==> config.mk <==
export PLATFORM = asap7
export DESIGN_NAME = hack_ctrl
export DESIGN_NICKNAME = d
export VERILOG_FILES = /design/src/rtl/hack_pkg.sv /design/src/rtl/hack_jump_eval.sv /design/src/rtl/hack_ctrl.sv
export SDC_FILE = /design/constraint.sdc
export NUM_CORES = 1
export LEC_CHECK = 0
export ABC_AREA = 1
export BUFFER_PORTS_ARGS = -buffer_cell BUFx2_ASAP7_75t_R
export CORE_MARGIN = 1.2
export CORE_UTILIZATION = 40
export CORNER = BC
export CTS_CLUSTER_DIAMETER = 40
export DETAILED_ROUTE_END_ITERATION = 8
export GPL_ROUTABILITY_DRIVEN = 0
export GPL_TIMING_DRIVEN = 0
export PLACE_DENSITY = 0.6
export SKIP_LAST_GASP = 1
export SYNTH_ARGS = -nofsm -noshare
export SYNTH_HDL_FRONTEND = slang
export SYNTH_SLANG_ARGS = --single-unit
==> constraint.sdc <==
# times in ps, capacitances in fF
create_clock -name clk -period 370 [get_ports clk]
set_input_delay 0 -clock clk [delete_from_list [all_inputs] [get_ports clk]]
set_output_delay 0 -clock clk [all_outputs]
set_load 2 [all_outputs]
==> src/rtl/hack_pkg.sv <==
// Shared constants for the Hack control unit: FSM encodings and instruction field positions.
// No logic here; imported by every hack_* file.
package hack_pkg;

  localparam logic [2:0] ST_FETCH  = 3'd0;
  localparam logic [2:0] ST_DECODE = 3'd1;
  localparam logic [2:0] ST_MEMRD  = 3'd2;
  localparam logic [2:0] ST_EXEC   = 3'd3;
  localparam logic [2:0] ST_MEMWR  = 3'd4;
  localparam logic [2:0] ST_WB     = 3'd5;
  localparam logic [2:0] ST_RESET  = ST_FETCH;

  localparam int unsigned BIT_TYPE   = 15;
  localparam int unsigned BIT_A      = 12;
  localparam int unsigned COMP_HI    = 11;
  localparam int unsigned COMP_LO    = 6;
  localparam int unsigned BIT_DEST_A = 5;
  localparam int unsigned BIT_DEST_D = 4;
  localparam int unsigned BIT_DEST_M = 3;
  localparam int unsigned JMP_HI     = 2;
  localparam int unsigned JMP_LO     = 0;

endpackage

==> src/rtl/hack_jump_eval.sv <==
// Jump condition from the C-instruction jmp bits and the ALU flags.
// Latency: combinational. Backpressure: none.
module hack_jump_eval
  import hack_pkg::*;
(
  input  logic [2:0] jmp,
  input  logic       zr,
  input  logic       ng,
  output logic       take
);

  // jmp[2]: out<0, jmp[1]: out==0, jmp[0]: out>0
  assign take = (jmp[2] & ng) | (jmp[1] & zr) | (jmp[0] & ~ng & ~zr);

endmodule

==> src/rtl/hack_ctrl.sv <==
// Multi-cycle Hack control unit and A/D/PC register file driving an external combinational ALU.
// Latency: A-instr 2 cycles, C-instr 4 (+1 M read, +1 M write), plus every ack wait cycle.
// Backpressure: each req holds until its ack is sampled; the FSM stalls in place meanwhile.
module hack_ctrl
  import hack_pkg::*;
#(
  parameter int              ADDR_W   = 15,
  parameter logic [ADDR_W-1:0] RESET_PC = '0
) (
  input  logic              clk,
  input  logic              rst_n,
  output logic              imem_req,
  output logic [ADDR_W-1:0] imem_addr,
  input  logic              imem_ack,
  input  logic [15:0]       imem_data,
  output logic              dmem_rd_req,
  output logic              dmem_wr_req,
  output logic [ADDR_W-1:0] dmem_addr,
  output logic [15:0]       dmem_wdata,
  input  logic              dmem_ack,
  input  logic [15:0]       dmem_rdata,
  output logic [15:0]       alu_x,
  output logic [15:0]       alu_y,
  output logic [5:0]        alu_fn,
  input  logic [15:0]       alu_out,
  input  logic              alu_zr,
  input  logic              alu_ng,
  output logic [ADDR_W-1:0] pc
);

  logic [2:0]        state_q;
  logic [15:0]       a_q;
  logic [15:0]       d_q;
  logic [15:0]       ir_q;
  logic [15:0]       m_q;
  logic [15:0]       r_q;
  logic              take_q;
  logic [ADDR_W-1:0] pc_q;
  logic [ADDR_W-1:0] pc_inc;
  logic              take_w;

  assign pc_inc = pc_q + ADDR_W'(1);

  hack_jump_eval u_jump (
    .jmp  (ir_q[JMP_HI:JMP_LO]),
    .zr   (alu_zr),
    .ng   (alu_ng),
    .take (take_w)
  );

  // Requests are gated by rst_n so they fall the instant reset asserts.
  assign imem_req    = rst_n && (state_q == ST_FETCH);
  assign dmem_rd_req = rst_n && (state_q == ST_MEMRD);
  assign dmem_wr_req = rst_n && (state_q == ST_MEMWR);

  assign imem_addr  = pc_q;
  assign dmem_addr  = a_q[ADDR_W-1:0];
  assign dmem_wdata = r_q;
  assign pc         = pc_q;

  assign alu_x  = d_q;
  assign alu_y  = ir_q[BIT_A] ? m_q : a_q;
  assign alu_fn = ir_q[COMP_HI:COMP_LO];

  always_ff @(posedge clk or negedge rst_n) begin
    if (!rst_n) begin
      state_q <= ST_RESET;
      a_q     <= '0;
      d_q     <= '0;
      ir_q    <= '0;
      m_q     <= '0;
      r_q     <= '0;
      take_q  <= 1'b0;
      pc_q    <= RESET_PC;
    end else begin
      case (state_q)
        ST_FETCH: begin
          if (imem_ack) begin
            ir_q    <= imem_data;
            state_q <= ST_DECODE;
          end
        end
        ST_DECODE: begin
          if (!ir_q[BIT_TYPE]) begin
            a_q     <= {1'b0, ir_q[14:0]};
            pc_q    <= pc_inc;
            state_q <= ST_FETCH;
          end else begin
            state_q <= ir_q[BIT_A] ? ST_MEMRD : ST_EXEC;
          end
        end
        ST_MEMRD: begin
          if (dmem_ack) begin
            m_q     <= dmem_rdata;
            state_q <= ST_EXEC;
          end
        end
        ST_EXEC: begin
          r_q     <= alu_out;
          take_q  <= take_w;
          state_q <= ir_q[BIT_DEST_M] ? ST_MEMWR : ST_WB;
        end
        ST_MEMWR: begin
          if (dmem_ack) state_q <= ST_WB;
        end
        ST_WB: begin
          if (ir_q[BIT_DEST_A]) a_q <= r_q;
          if (ir_q[BIT_DEST_D]) d_q <= r_q;
          // jump target is the A value from before this write-back
          pc_q    <= take_q ? a_q[ADDR_W-1:0] : pc_inc;
          state_q <= ST_FETCH;
        end
        default: state_q <= ST_RESET;
      endcase
    end
  end

endmodule

== Word level (Yosys, flattened, before mapping) ==
Index checks and enable logic that the tools add are counted.

* Register bits: 99
* Input bits: 54
* Output and inout bits: 102
* Word-level logic and storage cells: 52

* Add/subtract/negate cells: 1
* Equality and inequality tests: 10
* Multiplexer cells: 14
* Bitwise gates (word level): 8
* Reductions and logical operators: 11

{| class="wikitable"
|+ Operators with widths
! cell !! number
|-
| $mux W16 || 3
|-
| $pmux W16 S2 || 1
|-
| $mux W15 || 2
|-
| $pmux W15 S2 || 1
|-
| $add A15 B1 Y15 const B || 1
|-
| $pmux W3 S5 || 1
|-
| $ne A2 B2 Y1 const B || 5
|-
| $mux W3 || 3
|-
| $reduce_and A2 Y1 || 4
|-
| $eq A3 B2 Y1 const B || 2
|-
| $eq A3 B3 Y1 const B || 2
|-
| $reduce_and A3 Y1 || 2
|-
| $and A1 B1 Y1 || 4
|-
| $eq A3 B1 Y1 const B || 1
|-
| $logic_and A1 B1 Y1 || 3
|-
| $logic_not A3 Y1 || 1
|-
| $mux W1 || 2
|-
| $mux W2 || 1
|-
| $not A1 Y1 || 2
|-
| $or A1 B1 Y1 || 2
|-
| $reduce_bool A2 Y1 || 1
|}

== Longest topological paths before layout ==
Gate-level depths: netlist of the first run.

* Depth after elaboration: 4
* Mapped depth: 8
* Gate-level depth less buffers: 7

== By module ==
Synthesis of the first run repeated with hierarchy kept, for this count alone.

* Cell total of the unflattened synthesis: 603
* Area total of the unflattened synthesis: 80.350 µm²

{| class="wikitable"
|+ By module, submodules not included
! module !! times used !! cells each !! area each (µm²) !! seq. area each (µm²)
|-
| hack_ctrl || 1 || 599 || 79.767 || 37.529
|-
| hack_jump_eval || 1 || 4 || 0.583 || 0.000
|}

== Worst setup path after synthesis of the first run ==
OpenSTA, ideal clock, no wires.

* Path type: register -> register
* Start point: register state_q[2]
* End point: register m_q[1]
* Setup time: 14.7 ps
* Data arrival time: 181.7 ps
* Data required time: 355.3 ps
* Slack: 173.6 ps
* Cell stages (with the launch flop): 9
* Buffers on the path: 1
* Period minus slack after synthesis: 196.4 ps
* Path through: DFFASRHQNx1 -> INVx2 -> NOR2x1 -> NAND2x1 -> INVx1 -> NAND2x1 -> BUFx2 -> NAND2x1 -> OA21x2

* Longest elaborated chain between the ends: 2

{| class="wikitable"
|+ Ends and longest elaborated chain
! element !! line !! text
|-
| start: declaration || hack_ctrl.sv:31 || <nowiki>logic [2:0] state_q;</nowiki>
|-
| start signal: assignment || hack_ctrl.sv:89 || <nowiki>state_q <= ir_q[BIT_A] ? ST_MEMRD : ST_EXEC;</nowiki>
|-
| start signal: assignment || hack_ctrl.sv:101 || <nowiki>state_q <= ir_q[BIT_DEST_M] ? ST_MEMWR : ST_WB;</nowiki>
|-
| $eq A3 B2 Y1 || hack_ctrl.sv:76 || <nowiki>case (state_q)</nowiki>
|-
| $reduce_and A2 Y1 (no line) || n/a ||
|-
| end signal: assignment || hack_ctrl.sv:94 || <nowiki>m_q <= dmem_rdata;</nowiki>
|-
| end: declaration || hack_ctrl.sv:35 || <nowiki>logic [15:0] m_q;</nowiki>
|}

No other way between the ends.
A chain may end at the register's enable or synchronous reset.

== Worst setup path in the final report of the first run ==
* Start point: register state_q[2]
* End point: register m_q[6]

The elaborated chain is that of the path after synthesis.

==> flow_metrics.env, run 1 <==
export IMPL_ios=156
export IMPL_cts_sinks=99
export IMPL_cts_tree="built"
export IMPL_leakage_nw=57.9
export IMPL_crit_end="m_q[6]"
export IMPL_fp_coreArea_um2=193
export IMPL_antenna_left=0
export IMPL_final_cells=1177
export IMPL_cts_buffer_depth=2
export IMPL_drv_cap=0
export IMPL_syn_to_final_growth_pct=45.5
export IMPL_status="finished, final reports clean"
export IMPL_syn_avg_cell_area_um2=0.133
export IMPL_yosysSeqAreaShare_pct=47.4
export IMPL_crit_path_end_kind="flop"
export IMPL_num_vias=6911
export IMPL_critical_path_arrival_ps=272
export IMPL_holdBufCountCts=194
export IMPL_synthCells=596
export IMPL_required_ps=406
export IMPL_numCtsBuffers=9
export IMPL_drc=0
export IMPL_min_path_type="input port to asynchronous set/reset pin"
export IMPL_place_inst=953
export IMPL_gr_total_overflow=0
export IMPL_synth_top_area_cell="DFFASRHQNx1"
export IMPL_clkLatencyLatePin_ps=50
export IMPL_post_cts_setup_buffers=0
export IMPL_grt_pass1_wl_um=3290
export IMPL_h_tree_depth=3
export IMPL_clock_fmax_ghz=4.23
export IMPL_clkTransAtPathRegs_ps=25
export IMPL_synthTopCellsByArea="DFFASRHQNx1 47%, NOR2x1 9.7%, AO21x1 8.5%, NAND2x1 7.8%, BUFx2 5.5%"
export IMPL_first_pass_iters=4
export IMPL_rows=51
export IMPL_fin_tns_setup_ps=0
export IMPL_min_period_ps=236
export IMPL_syn_area_um2=79.3
export IMPL_grt_max_degree=40
export IMPL_die_w_um=16.5
export IMPL_relSlewSlack_pct=72.2
export IMPL_cellPowerDensity_nw_per_um2=22800
export IMPL_wl_um=2130
export IMPL_ff2ff_path_depth=9
export IMPL_layout_filler_cells=1052
export IMPL_startpoint_type="flop"
export IMPL_cp_startpoint="state_q[2]"
export IMPL_yosysWarnings=1
export IMPL_critical_path_class="flop to flop"
export IMPL_finClkSkew_ps=4.07
export IMPL_post_drt_wl_per_cell_um=1.81
export IMPL_drv_slew=0
export IMPL_track_usage_pct=9.58
export IMPL_grt_pass1_vias=6693
export IMPL_reg2reg_from="state_q[2]"
export IMPL_reg2reg_to="m_q[6]"
export IMPL_finalCritPeriodShare_pct=63.8
export IMPL_multi_input_area_um2=33.0
export IMPL_die_h_um=16.5
export IMPL_cp_max_fo=10
export IMPL_die_area_um2=271
export IMPL_fin_nets=1125
export IMPL_drive_above_1_share_pct=47.4
export IMPL_first_iter_violations=178
export IMPL_hold_violations=0
export IMPL_r2r_slack_ps=134
export IMPL_vias_per_cell=5.87
export IMPL_n_antenna_cell=0
export IMPL_peakVddDrop_mv=4.58
export IMPL_ctsResizeCount=0
export IMPL_portBuffers=155
export IMPL_yosysUniqueCellTypes=28
export IMPL_tightest_slew_ps=88.8
export IMPL_cts_root_buffer="BUFx4"
export IMPL_place_hpwl_um=1530
export IMPL_seq_area_um2=37.5
export IMPL_yosys_area_top_type_share_pct=47.4
export IMPL_final_setup_viol_count=0
export IMPL_start_util_pct=41.2
export IMPL_ys_seq_elements=99
export IMPL_rsz0062_at_grt="false"
## area by class of cell
cell class              instances  area share, %
well taps                     102           2.58
tie cells                      99           3.76
multi-input cells             348           28.6
clock inverters                 4          0.253
plain buffers                  63           4.25
flip-flops and latches         99           32.5
inverters                      85           3.27
repair buffers                366           23.6
clock buffers                  11           1.15
## critical path, cell delays in order (launching register included)
cell	delay, ps
DFFASRHQNx1	60
INVx2	25
NOR2x1	17
NAND2x1	13
INVx1	10
NAND2x1	15
BUFx2	32
NAND2x1	14
OA21x2	17
BUFx2	12
## per-stage QoR
| step | setup WS [ps] | total power (W) | utilization, % | area (um^2) | hold WS [ps] |
|---|---|---|---|---|---|
| floorplan | 174 | 0.00186 | - | 83.5 | -16.9 |
| global placement | 152 | 0.00223 | 50.8 | 97.8 | 14.8 |
| detailed placement | 152 | 0.00224 | 51.1 | 98.5 | 14.9 |
| CTS | 139 | 0.00263 | 59.3 | 114 | -3.23 |
| global route | 129 | 0.00273 | 59.9 | 115 | 1.93 |
| finish | 134 | 0.00263 | 59.9 | 115 | 2.05 |
## registers in the layout, indices dropped and copies added, names as in the netlist
signal,cells
m_q,16
state_q,3
ir_q,16
alu_x,16
dmem_wdata,16
imem_addr,15
a_q,16
take_q,1
## how the worst min path moves through the flow
stage | from | endpoint | slack, ps | cells after the start
6_report | rst_n | imem_addr[12] | 2 | 5
4_1_cts | imem_data[10] | ir_q[10] | -3 | 5
2_1_floorplan | rst_n | a_q[0] | -17 | 0
3_3_place_gp | alu_out[1] | dmem_wdata[1] | 15 | 2
3_5_place_dp | alu_out[4] | dmem_wdata[4] | 15 | 2
5_1_grt | imem_ack | state_q[0] | 2 | 4
## where the power goes
part | switching [W] | internal [W] | leakage (nW) | total, W
Combinational | 0.000777 | 0.000804 | 45.1 | 0.00158
Sequential | 0.000159 | 0.000655 | 11.5 | 0.000814
Clock | 0.000138 | 0.0000946 | 1.26 | 0.000233
## cells by family after synthesis
logic type / after synthesis / share of synthesized area [%]
and+or+nand+nor: 185 / 21.0
other: 1 / 0.0552
AOI/OAI and AO/OA: 163 / 20.6
buffers and inverters: 148 / 10.9
DFF: 99 / 47.4
## synthesized netlist by cell type
cell,number
OR4x1,2
AO21x2,4
AO21x1,77
OR3x1,2
NAND2x1,71
AOI21x1,17
AND2x4,3
NOR2x2,1
AND2x2,11
AOI22x1,3
BUFx12f,1
INVx2,2
DFFASRHQNx1,99
OA21x2,42
BUFx4f,1
AND3x1,4
OA211x2,1
TIEHIx1,1
BUFx2,60
OAI21x1,15
OAI22x1,3
INVx3,1
NAND3x1,2
AOI221x1,1
NAND2x2,1
BUFx6f,1
NOR2x1,88
INVx1,82
## layout by cell type, fill, tap and decap left out, types with 4 or more instances in the layout
| cell type | synthesis | final |
|---|---|---|
| AND2x2 | 11 | 11 |
| AND3x1 | 4 | 4 |
| AO21x1 | 77 | 77 |
| AO21x2 | 4 | 4 |
| AOI21x1 | 17 | 17 |
| BUFx2 | 60 | 424 |
| BUFx4 | 0 | 9 |
| DFFASRHQNx1 | 99 | 99 |
| INVx1 | 82 | 82 |
| INVx3 | 1 | 5 |
| NAND2x1 | 71 | 71 |
| NOR2x1 | 88 | 88 |
| OA21x2 | 42 | 42 |
| OAI21x1 | 15 | 15 |
| TIEHIx1 | 1 | 99 |
## routing by layer
layer / global-route usage [%] / wire, um / vias up
M7: 0 / 0 / -
M6: 0 / 0 / 0
M5: 2.56 / 87 / 0
M4: 2.20 / 160 / 107
M3: 21.5 / 1140 / 388
M2: 19.9 / 740 / 3740
M1: - / - / 2676
Note: power is estimated with default switching activity, not from simulation.
==> inputs of run 2 (changes only) <==
--- a/config.mk
+++ b/config.mk
@@ -5,7 +5,7 @@
 export SDC_FILE = /design/constraint.sdc
 export NUM_CORES = 1
 export LEC_CHECK = 0
-export ABC_AREA = 1
+export ABC_AREA = 0
 export BUFFER_PORTS_ARGS = -buffer_cell BUFx2_ASAP7_75t_R
 export CORE_MARGIN = 1.2
 export CORE_UTILIZATION = 40
==> constraint.sdc (replaced) <==
# times in ps, capacitances in fF
create_clock -name clk -period 240 [get_ports clk]
set_input_delay 0 -clock clk [delete_from_list [all_inputs] [get_ports clk]]
set_output_delay 0 -clock clk [all_outputs]
set_load 2 [all_outputs]
==> flow_metrics.env, run 2 <==
export IMPL_cpPeakStageDelay_ps=53
export IMPL_finalCritPeriodShare_pct=94.9
export IMPL_h_tree_depth=3
export IMPL_synth_top_area_cell="DFFASRHQNx1"
export IMPL_drv_cap=0
export IMPL_antenna_left=0
export IMPL_portBuffers=155
export IMPL_syn_area_um2=79.9
export IMPL_ys_seq_elements=99
export IMPL_cellPowerDensity_nw_per_um2=36000
export IMPL_clock_fmax_ghz=4.39
export IMPL_cp_max_fo=10
export IMPL_async_flop_share_pct=100
export IMPL_synthCells=601
export IMPL_min_period_ps=228
export IMPL_hold_violations=0
export IMPL_drt_m2_wl_um=807
export IMPL_yosys_cell_count_top_type="DFFASRHQNx1"
export IMPL_num_vias=7261
export IMPL_min_path_type="input port to asynchronous set/reset pin"
export IMPL_status="finished, final reports clean"
export IMPL_clkTransAtPathRegs_ps=24
export IMPL_crit_path_top_delay_cell="DFFASRHQNx1"
export IMPL_synth_cells_most_frequent="99 x DFFASRHQNx1, 93 x INVx1, 86 x AO21x1"
export IMPL_critical_path_arrival_ps=266
export IMPL_tightest_slew_ps=71.3
export IMPL_final_setup_viol_count=0
export IMPL_ios=156
export IMPL_required_ps=278
export IMPL_grt_max_degree=42
export IMPL_cpLargestDelayFamily="buffers and inverters"
export IMPL_n_antenna_cell=0
export IMPL_yosys_area_top_type_share_pct=47.0
export IMPL_first_iter_violations=207
export IMPL_fin_nets=1110
export IMPL_startpoint_type="flop"
export IMPL_drive_above_1_share_pct=49.2
export IMPL_power_switching_w=0.00172
export IMPL_crit_buf_inv=6
export IMPL_final_common_cell="BUFx2"
export IMPL_grt_pass1_wl_um=3460
export IMPL_fin_total_pwr_w=0.00413
export IMPL_cpMostUsedCell="BUFx2"
export IMPL_swShare_pct=41.7
export IMPL_place_hpwl_um=1590
export IMPL_synth_main_ff_cell="DFFASRHQNx1"
export IMPL_relSlewSlack_pct=77.7
export IMPL_start_util_pct=41.3
export IMPL_yosysSeqAreaShare_pct=47.0
export IMPL_first_pass_iters=4
export IMPL_syn_avg_cell_area_um2=0.133
export IMPL_track_usage_pct=9.64
export IMPL_numCtsBuffers=9
export IMPL_crit_path_end_kind="flop"
export IMPL_power_frac_comb_pct=60.2
export IMPL_wl_um=2180
export IMPL_layout_common_cells="415 x BUFx2, 99 x DFFASRHQNx1, 99 x TIEHIx1, 93 x INVx1, 86 x AO21x1"
export IMPL_die_w_um=16.5
export IMPL_drc=0
export IMPL_gr_total_overflow=0
export IMPL_fp_coreArea_um2=193
export IMPL_leakage_nw=55.1
export IMPL_yosysUniqueCellTypes=31
export IMPL_post_drt_wl_per_cell_um=1.87
export IMPL_yosysWarnings=1
export IMPL_syn_to_final_growth_pct=43.6
export IMPL_wl_m4_um=178
export IMPL_layout_filler_cells=1071
export IMPL_dr_wl_m3_um=1100
export IMPL_p_int_w=0.00240
export IMPL_path_cells="INVx1, BUFx2, AND3x1, BUFx2, INVx1, BUFx2, AOI21x1, BUFx2"
export IMPL_cts_sinks=99
export IMPL_grt_pass1_vias=7051
export IMPL_critical_path_class="flop to flop"
export IMPL_ctsResizeCount=0
export IMPL_die_area_um2=273
export IMPL_cts_tree="built"
export IMPL_pwr_share_clk_pct=8.4
export IMPL_power_frac_seq_pct=31.4
export IMPL_cts_buffer_depth=2
export IMPL_peakVddDrop_mv=8.07
export IMPL_rows=51
export IMPL_fin_tns_setup_ps=0
export IMPL_finClkSkew_ps=4.25
export IMPL_vias_per_cell=6.24
export IMPL_die_h_um=16.5
export IMPL_cts_root_buffer="BUFx4"
export IMPL_clkLatencyLatePin_ps=52
export IMPL_synthTopCellsByArea="DFFASRHQNx1 47%, AO21x1 9.4%, BUFx2 6.7%, OA21x2 5.2%, INVx1 5.1%"
export IMPL_rsz0062_at_grt="false"
export IMPL_drv_slew=0
-- run 2: changes by cell type after synthesis, sizes merged, moves of 5 or more --
cell   before  now
AND2       14   22
AND4        0   16
AO21       81   86
AOI21      17    4
BUF        63   78
INV        85   93
NAND2      72   39
NOR2       89   37
OA211       1    9
OR3         2   10
OR4         2    8
OR5         0    8
-- run 2: worst register-to-register path, stage delays in order (launching register included) --
cell	delay [ps]
DFFASRHQNx1	53
INVx1	13
BUFx2	24
AND3x1	21
BUFx2	23
INVx1	26
BUFx2	32
AOI21x1	12
BUFx2	14
-- run 2: metrics by stage --
step           hold WS, ps  cell area (um^2)  std cells  util [%]  setup slack [ps]
3_5_place_dp          14.9              99.1        958      51.3              20.9
2_1_floorplan        -16.9              84.2        699         -              44.7
4_1_cts               1.35               114       1160      59.2              7.27
3_3_place_gp          14.9              98.4        956      50.9              24.5
6_report              2.95               115       1163      59.3              12.2
5_1_grt               2.00               115       1163      59.3              3.79
-- run 2: worst paths after layout --
path | from | to | slack [ps] | cells after the start
setup reg to reg | state_q[0] | take_q | 12 | 8
hold / removal | rst_n | alu_x[5] | 3 | 5
setup / recovery | state_q[0] | take_q | 12 | 8
hold reg to reg | a_q[15] | a_q[15] | 40 | 1
max in group asynchronous | rst_n | a_q[9] | 199 | 6
min in group clk | imem_data[2] | ir_q[2] | 3 | 7
-- run 2: cell families after synthesis --
kind of cell	count (synthesis)	synth area share (%)
simple gates	156	18.2
buf+inv	171	12.4
other cells	1	0.0548
compound gates	174	22.4
flops	99	47.0
-- run 2: final cells by class --
class	count	area (um^2)	area share, %
Buffer	78	5.82	5.07
Clock buffer	10	0.991	0.864
Clock inverter	6	0.787	0.687
Inverter	93	4.07	3.55
Multi-Input combinational cell	330	32.4	28.3
Sequential cell	99	37.5	32.7
Tap cell	102	2.97	2.59
Tie cell	99	4.33	3.78
Timing Repair Buffer	346	25.8	22.5
-- run 2: power by group through the flow --
stage | Sequential (W) | Combinational (W) | Clock (W)
floorplan | 0.00126 | 0.00173 | 0
global placement | 0.00131 | 0.00225 | 0
detailed placement | 0.00131 | 0.00227 | 0
CTS | 0.00129 | 0.00247 | 0.000350
global route | 0.00131 | 0.00260 | 0.000366
finish | 0.00129 | 0.00249 | 0.000347
-- run 2: timing repair --
| action | in CTS | in global routing |
|---|---|---|
| setup buffers | 0 | 3 |
| endpoints found under the setup margin | 0 | 1 |
| hold buffers | 186 | 0 |
| hold endpoints to repair | 78 | 0 |
-- run 2: metal layers --
layer  track usage (%)  part of all wire, %
M7                   0                    0
M4                2.38                  8.2
M5                3.26                  4.2
M2                20.9                   37
M6                   0                    0
M3                20.3                   50
==> inputs of run 3 (changes only) <==
--- a/config.mk
+++ b/config.mk
@@ -7,14 +7,17 @@
 export LEC_CHECK = 0
 export ABC_AREA = 0
 export BUFFER_PORTS_ARGS = -buffer_cell BUFx2_ASAP7_75t_R
+export CELL_PAD_IN_SITES_DETAIL_PLACEMENT = 1
+export CELL_PAD_IN_SITES_GLOBAL_PLACEMENT = 2
 export CORE_MARGIN = 1.2
-export CORE_UTILIZATION = 40
+export CORE_UTILIZATION = 35
 export CORNER = BC
 export CTS_CLUSTER_DIAMETER = 40
 export DETAILED_ROUTE_END_ITERATION = 8
 export GPL_ROUTABILITY_DRIVEN = 0
 export GPL_TIMING_DRIVEN = 0
-export PLACE_DENSITY = 0.6
+export PLACE_DENSITY = 0.78
+export REMOVE_ABC_BUFFERS = 1
 export SKIP_LAST_GASP = 1
 export SYNTH_ARGS = -nofsm -noshare
 export SYNTH_HDL_FRONTEND = slang
==> flow_metrics.env, run 3 (synthesis results as in run 2) <==
export IMPL_final_cells=1104
export IMPL_die_area_um2=306
export IMPL_num_vias=7027
export IMPL_relSlewSlack_pct=61.1
export IMPL_place_hpwl_um=1510
export IMPL_reg2reg_from="imem_addr[1]"
export IMPL_reg2reg_to="imem_addr[14]"
export IMPL_first_iter_violations=110
export IMPL_final_setup_viol_count=0
export IMPL_leakage_nw=52.4
export IMPL_ff2ff_path_depth=4
export IMPL_cts_tree="built"
export IMPL_tightest_slew_ps=125
export IMPL_drv_cap=0
export IMPL_grt_max_degree=38
export IMPL_finalCritPeriodShare_pct=94.3
export IMPL_drv_slew=0
export IMPL_crit_path_end_kind="flop"
export IMPL_start_util_pct=35.8
export IMPL_vias_per_cell=6.37
export IMPL_r2r_slack_ps=14
export IMPL_cp_max_fo=11
export IMPL_min_period_ps=226
export IMPL_clock_fmax_ghz=4.42
export IMPL_cts_sinks=99
export IMPL_finClkSkew_ps=4.11
export IMPL_die_h_um=17.5
export IMPL_grt_pass1_wl_um=3740
export IMPL_critical_path_class="flop to flop"
export IMPL_cp_startpoint="imem_addr[1]"
export IMPL_layout_filler_cells=1636
export IMPL_cts_root_buffer="BUFx4"
export IMPL_grt_pass1_vias=7049
export IMPL_cellPowerDensity_nw_per_um2=36500
export IMPL_gr_usage_m3_pct=21.6
export IMPL_grt_util_m2_pct=20.5
export IMPL_drive_above_1_share_pct=46.7
export IMPL_status="finished, final reports clean"
export IMPL_clkTransAtPathRegs_ps=23
export IMPL_critical_path_arrival_ps=275
export IMPL_hold_violations=0
export IMPL_fin_tns_setup_ps=0
export IMPL_die_w_um=17.5
export IMPL_peakVddDrop_mv=7.70
export IMPL_track_usage_pct=9.73
export IMPL_min_delay_start="imem_data[2]"
export IMPL_crit_end="imem_addr[14]"
export IMPL_layout_common_cells="342 x BUFx2, 99 x DFFASRHQNx1, 99 x TIEHIx1, 89 x INVx1, 86 x AO21x1"
export IMPL_rows=55
export IMPL_portBuffers=155
export IMPL_place_inst=888
export IMPL_h_tree_depth=3
export IMPL_min_path_type="input port to flop"
export IMPL_rsz0062_at_grt="false"
export IMPL_cts_buffer_depth=2
export IMPL_fin_nets=1043
export IMPL_n_antenna_cell=0
export IMPL_antenna_left=0
export IMPL_use_m4_pct=3.12
export IMPL_clkLatencyLatePin_ps=52
export IMPL_busiest_layer="M3"
export IMPL_numCtsBuffers=9
export IMPL_gr_total_overflow=0
export IMPL_drc=0
export IMPL_required_ps=289
export IMPL_post_drt_wl_per_cell_um=2.20
export IMPL_ios=156
export IMPL_fp_coreArea_um2=223
export IMPL_final_common_cell="BUFx2"
export IMPL_first_pass_iters=3
export IMPL_syn_to_final_growth_pct=38.8
export IMPL_wl_um=2430
export IMPL_startpoint_type="flop"
## run 3: changes by cell type in the layout (fill, tap and decap cells not counted), sizes merged
| cell | delta |
|---|---|
| OA211 | +1 |
| AND4 | +1 |
| OR4 | +1 |
| BUF | -70 |
## run 3: stage by stage
step	total power (W)	utilization [%]	worst slack [ps]	instance area [um^2]	hold WS, ps
floorplan	0.00279	-	-61.6	78.4	-16.9
global route	0.00421	49.7	6.38	111	2.44
finish	0.00404	49.7	13.7	111	3.70
global placement	0.00337	41.7	-111	92.9	14.9
CTS	0.00404	49.5	1.15	110	-5.06
detailed placement	0.00340	41.9	-117	93.5	15.0
## run 3: power breakdown
part	total, W	switching, W	internal, W
Combinational	0.00235	0.00119	0.00116
Clock	0.000379	0.000242	0.000138
Sequential	0.00132	0.000297	0.00102
## run 3: critical path, cell delays in order, from the launching register on
cell	delay, ps
DFFASRHQNx1	59
OR3x1	51
OR4x2	49
OR5x1	36
OA211x2	27
## run 3: what timing repair did
item | 4_1_cts | 5_1_grt
hold buffers | 184 | 3
hold endpoints to repair | 80 | 3
pin swaps | 4 | 0
setup buffers | 9 | 1
resized for setup | 11 | 1
cloned | 3 | 0
setup endpoints to repair | 101 | 17
## run 3: final cells by class
class / count / area (um^2) / area share [%]
sequential: 99 / 37.5 / 33.9
multi-input combinational: 333 / 33.0 / 29.8
timing repair buffer: 354 / 26.7 / 24.1
tie: 99 / 4.33 / 3.91
inverter: 93 / 4.13 / 3.72
tap: 110 / 3.21 / 2.89
clock buffer: 10 / 1.15 / 1.04
clock inverter: 6 / 0.773 / 0.697
## run 3: worst min path at each step
| stage | endpoint | slack, ps | depth (start not counted) |
|---|---|---|---|
| 2_1_floorplan | a_q[0] | -17 | 0 |
| 3_3_place_gp | m_q[6] | 15 | 2 |
| 3_5_place_dp | m_q[9] | 15 | 2 |
| 4_1_cts | ir_q[3] | -5 | 5 |
| 5_1_grt | dmem_wdata[6] | 2 | 6 |
| 6_report | ir_q[2] | 4 | 7 |
## run 3: metal layers
layer | routed length (um) | part of all wire (%)
M6 | 0 | 0
M4 | 203 | 8.3
M7 | 0 | 0
M5 | 69 | 2.8
M2 | 895 | 37
M3 | 1260 | 52
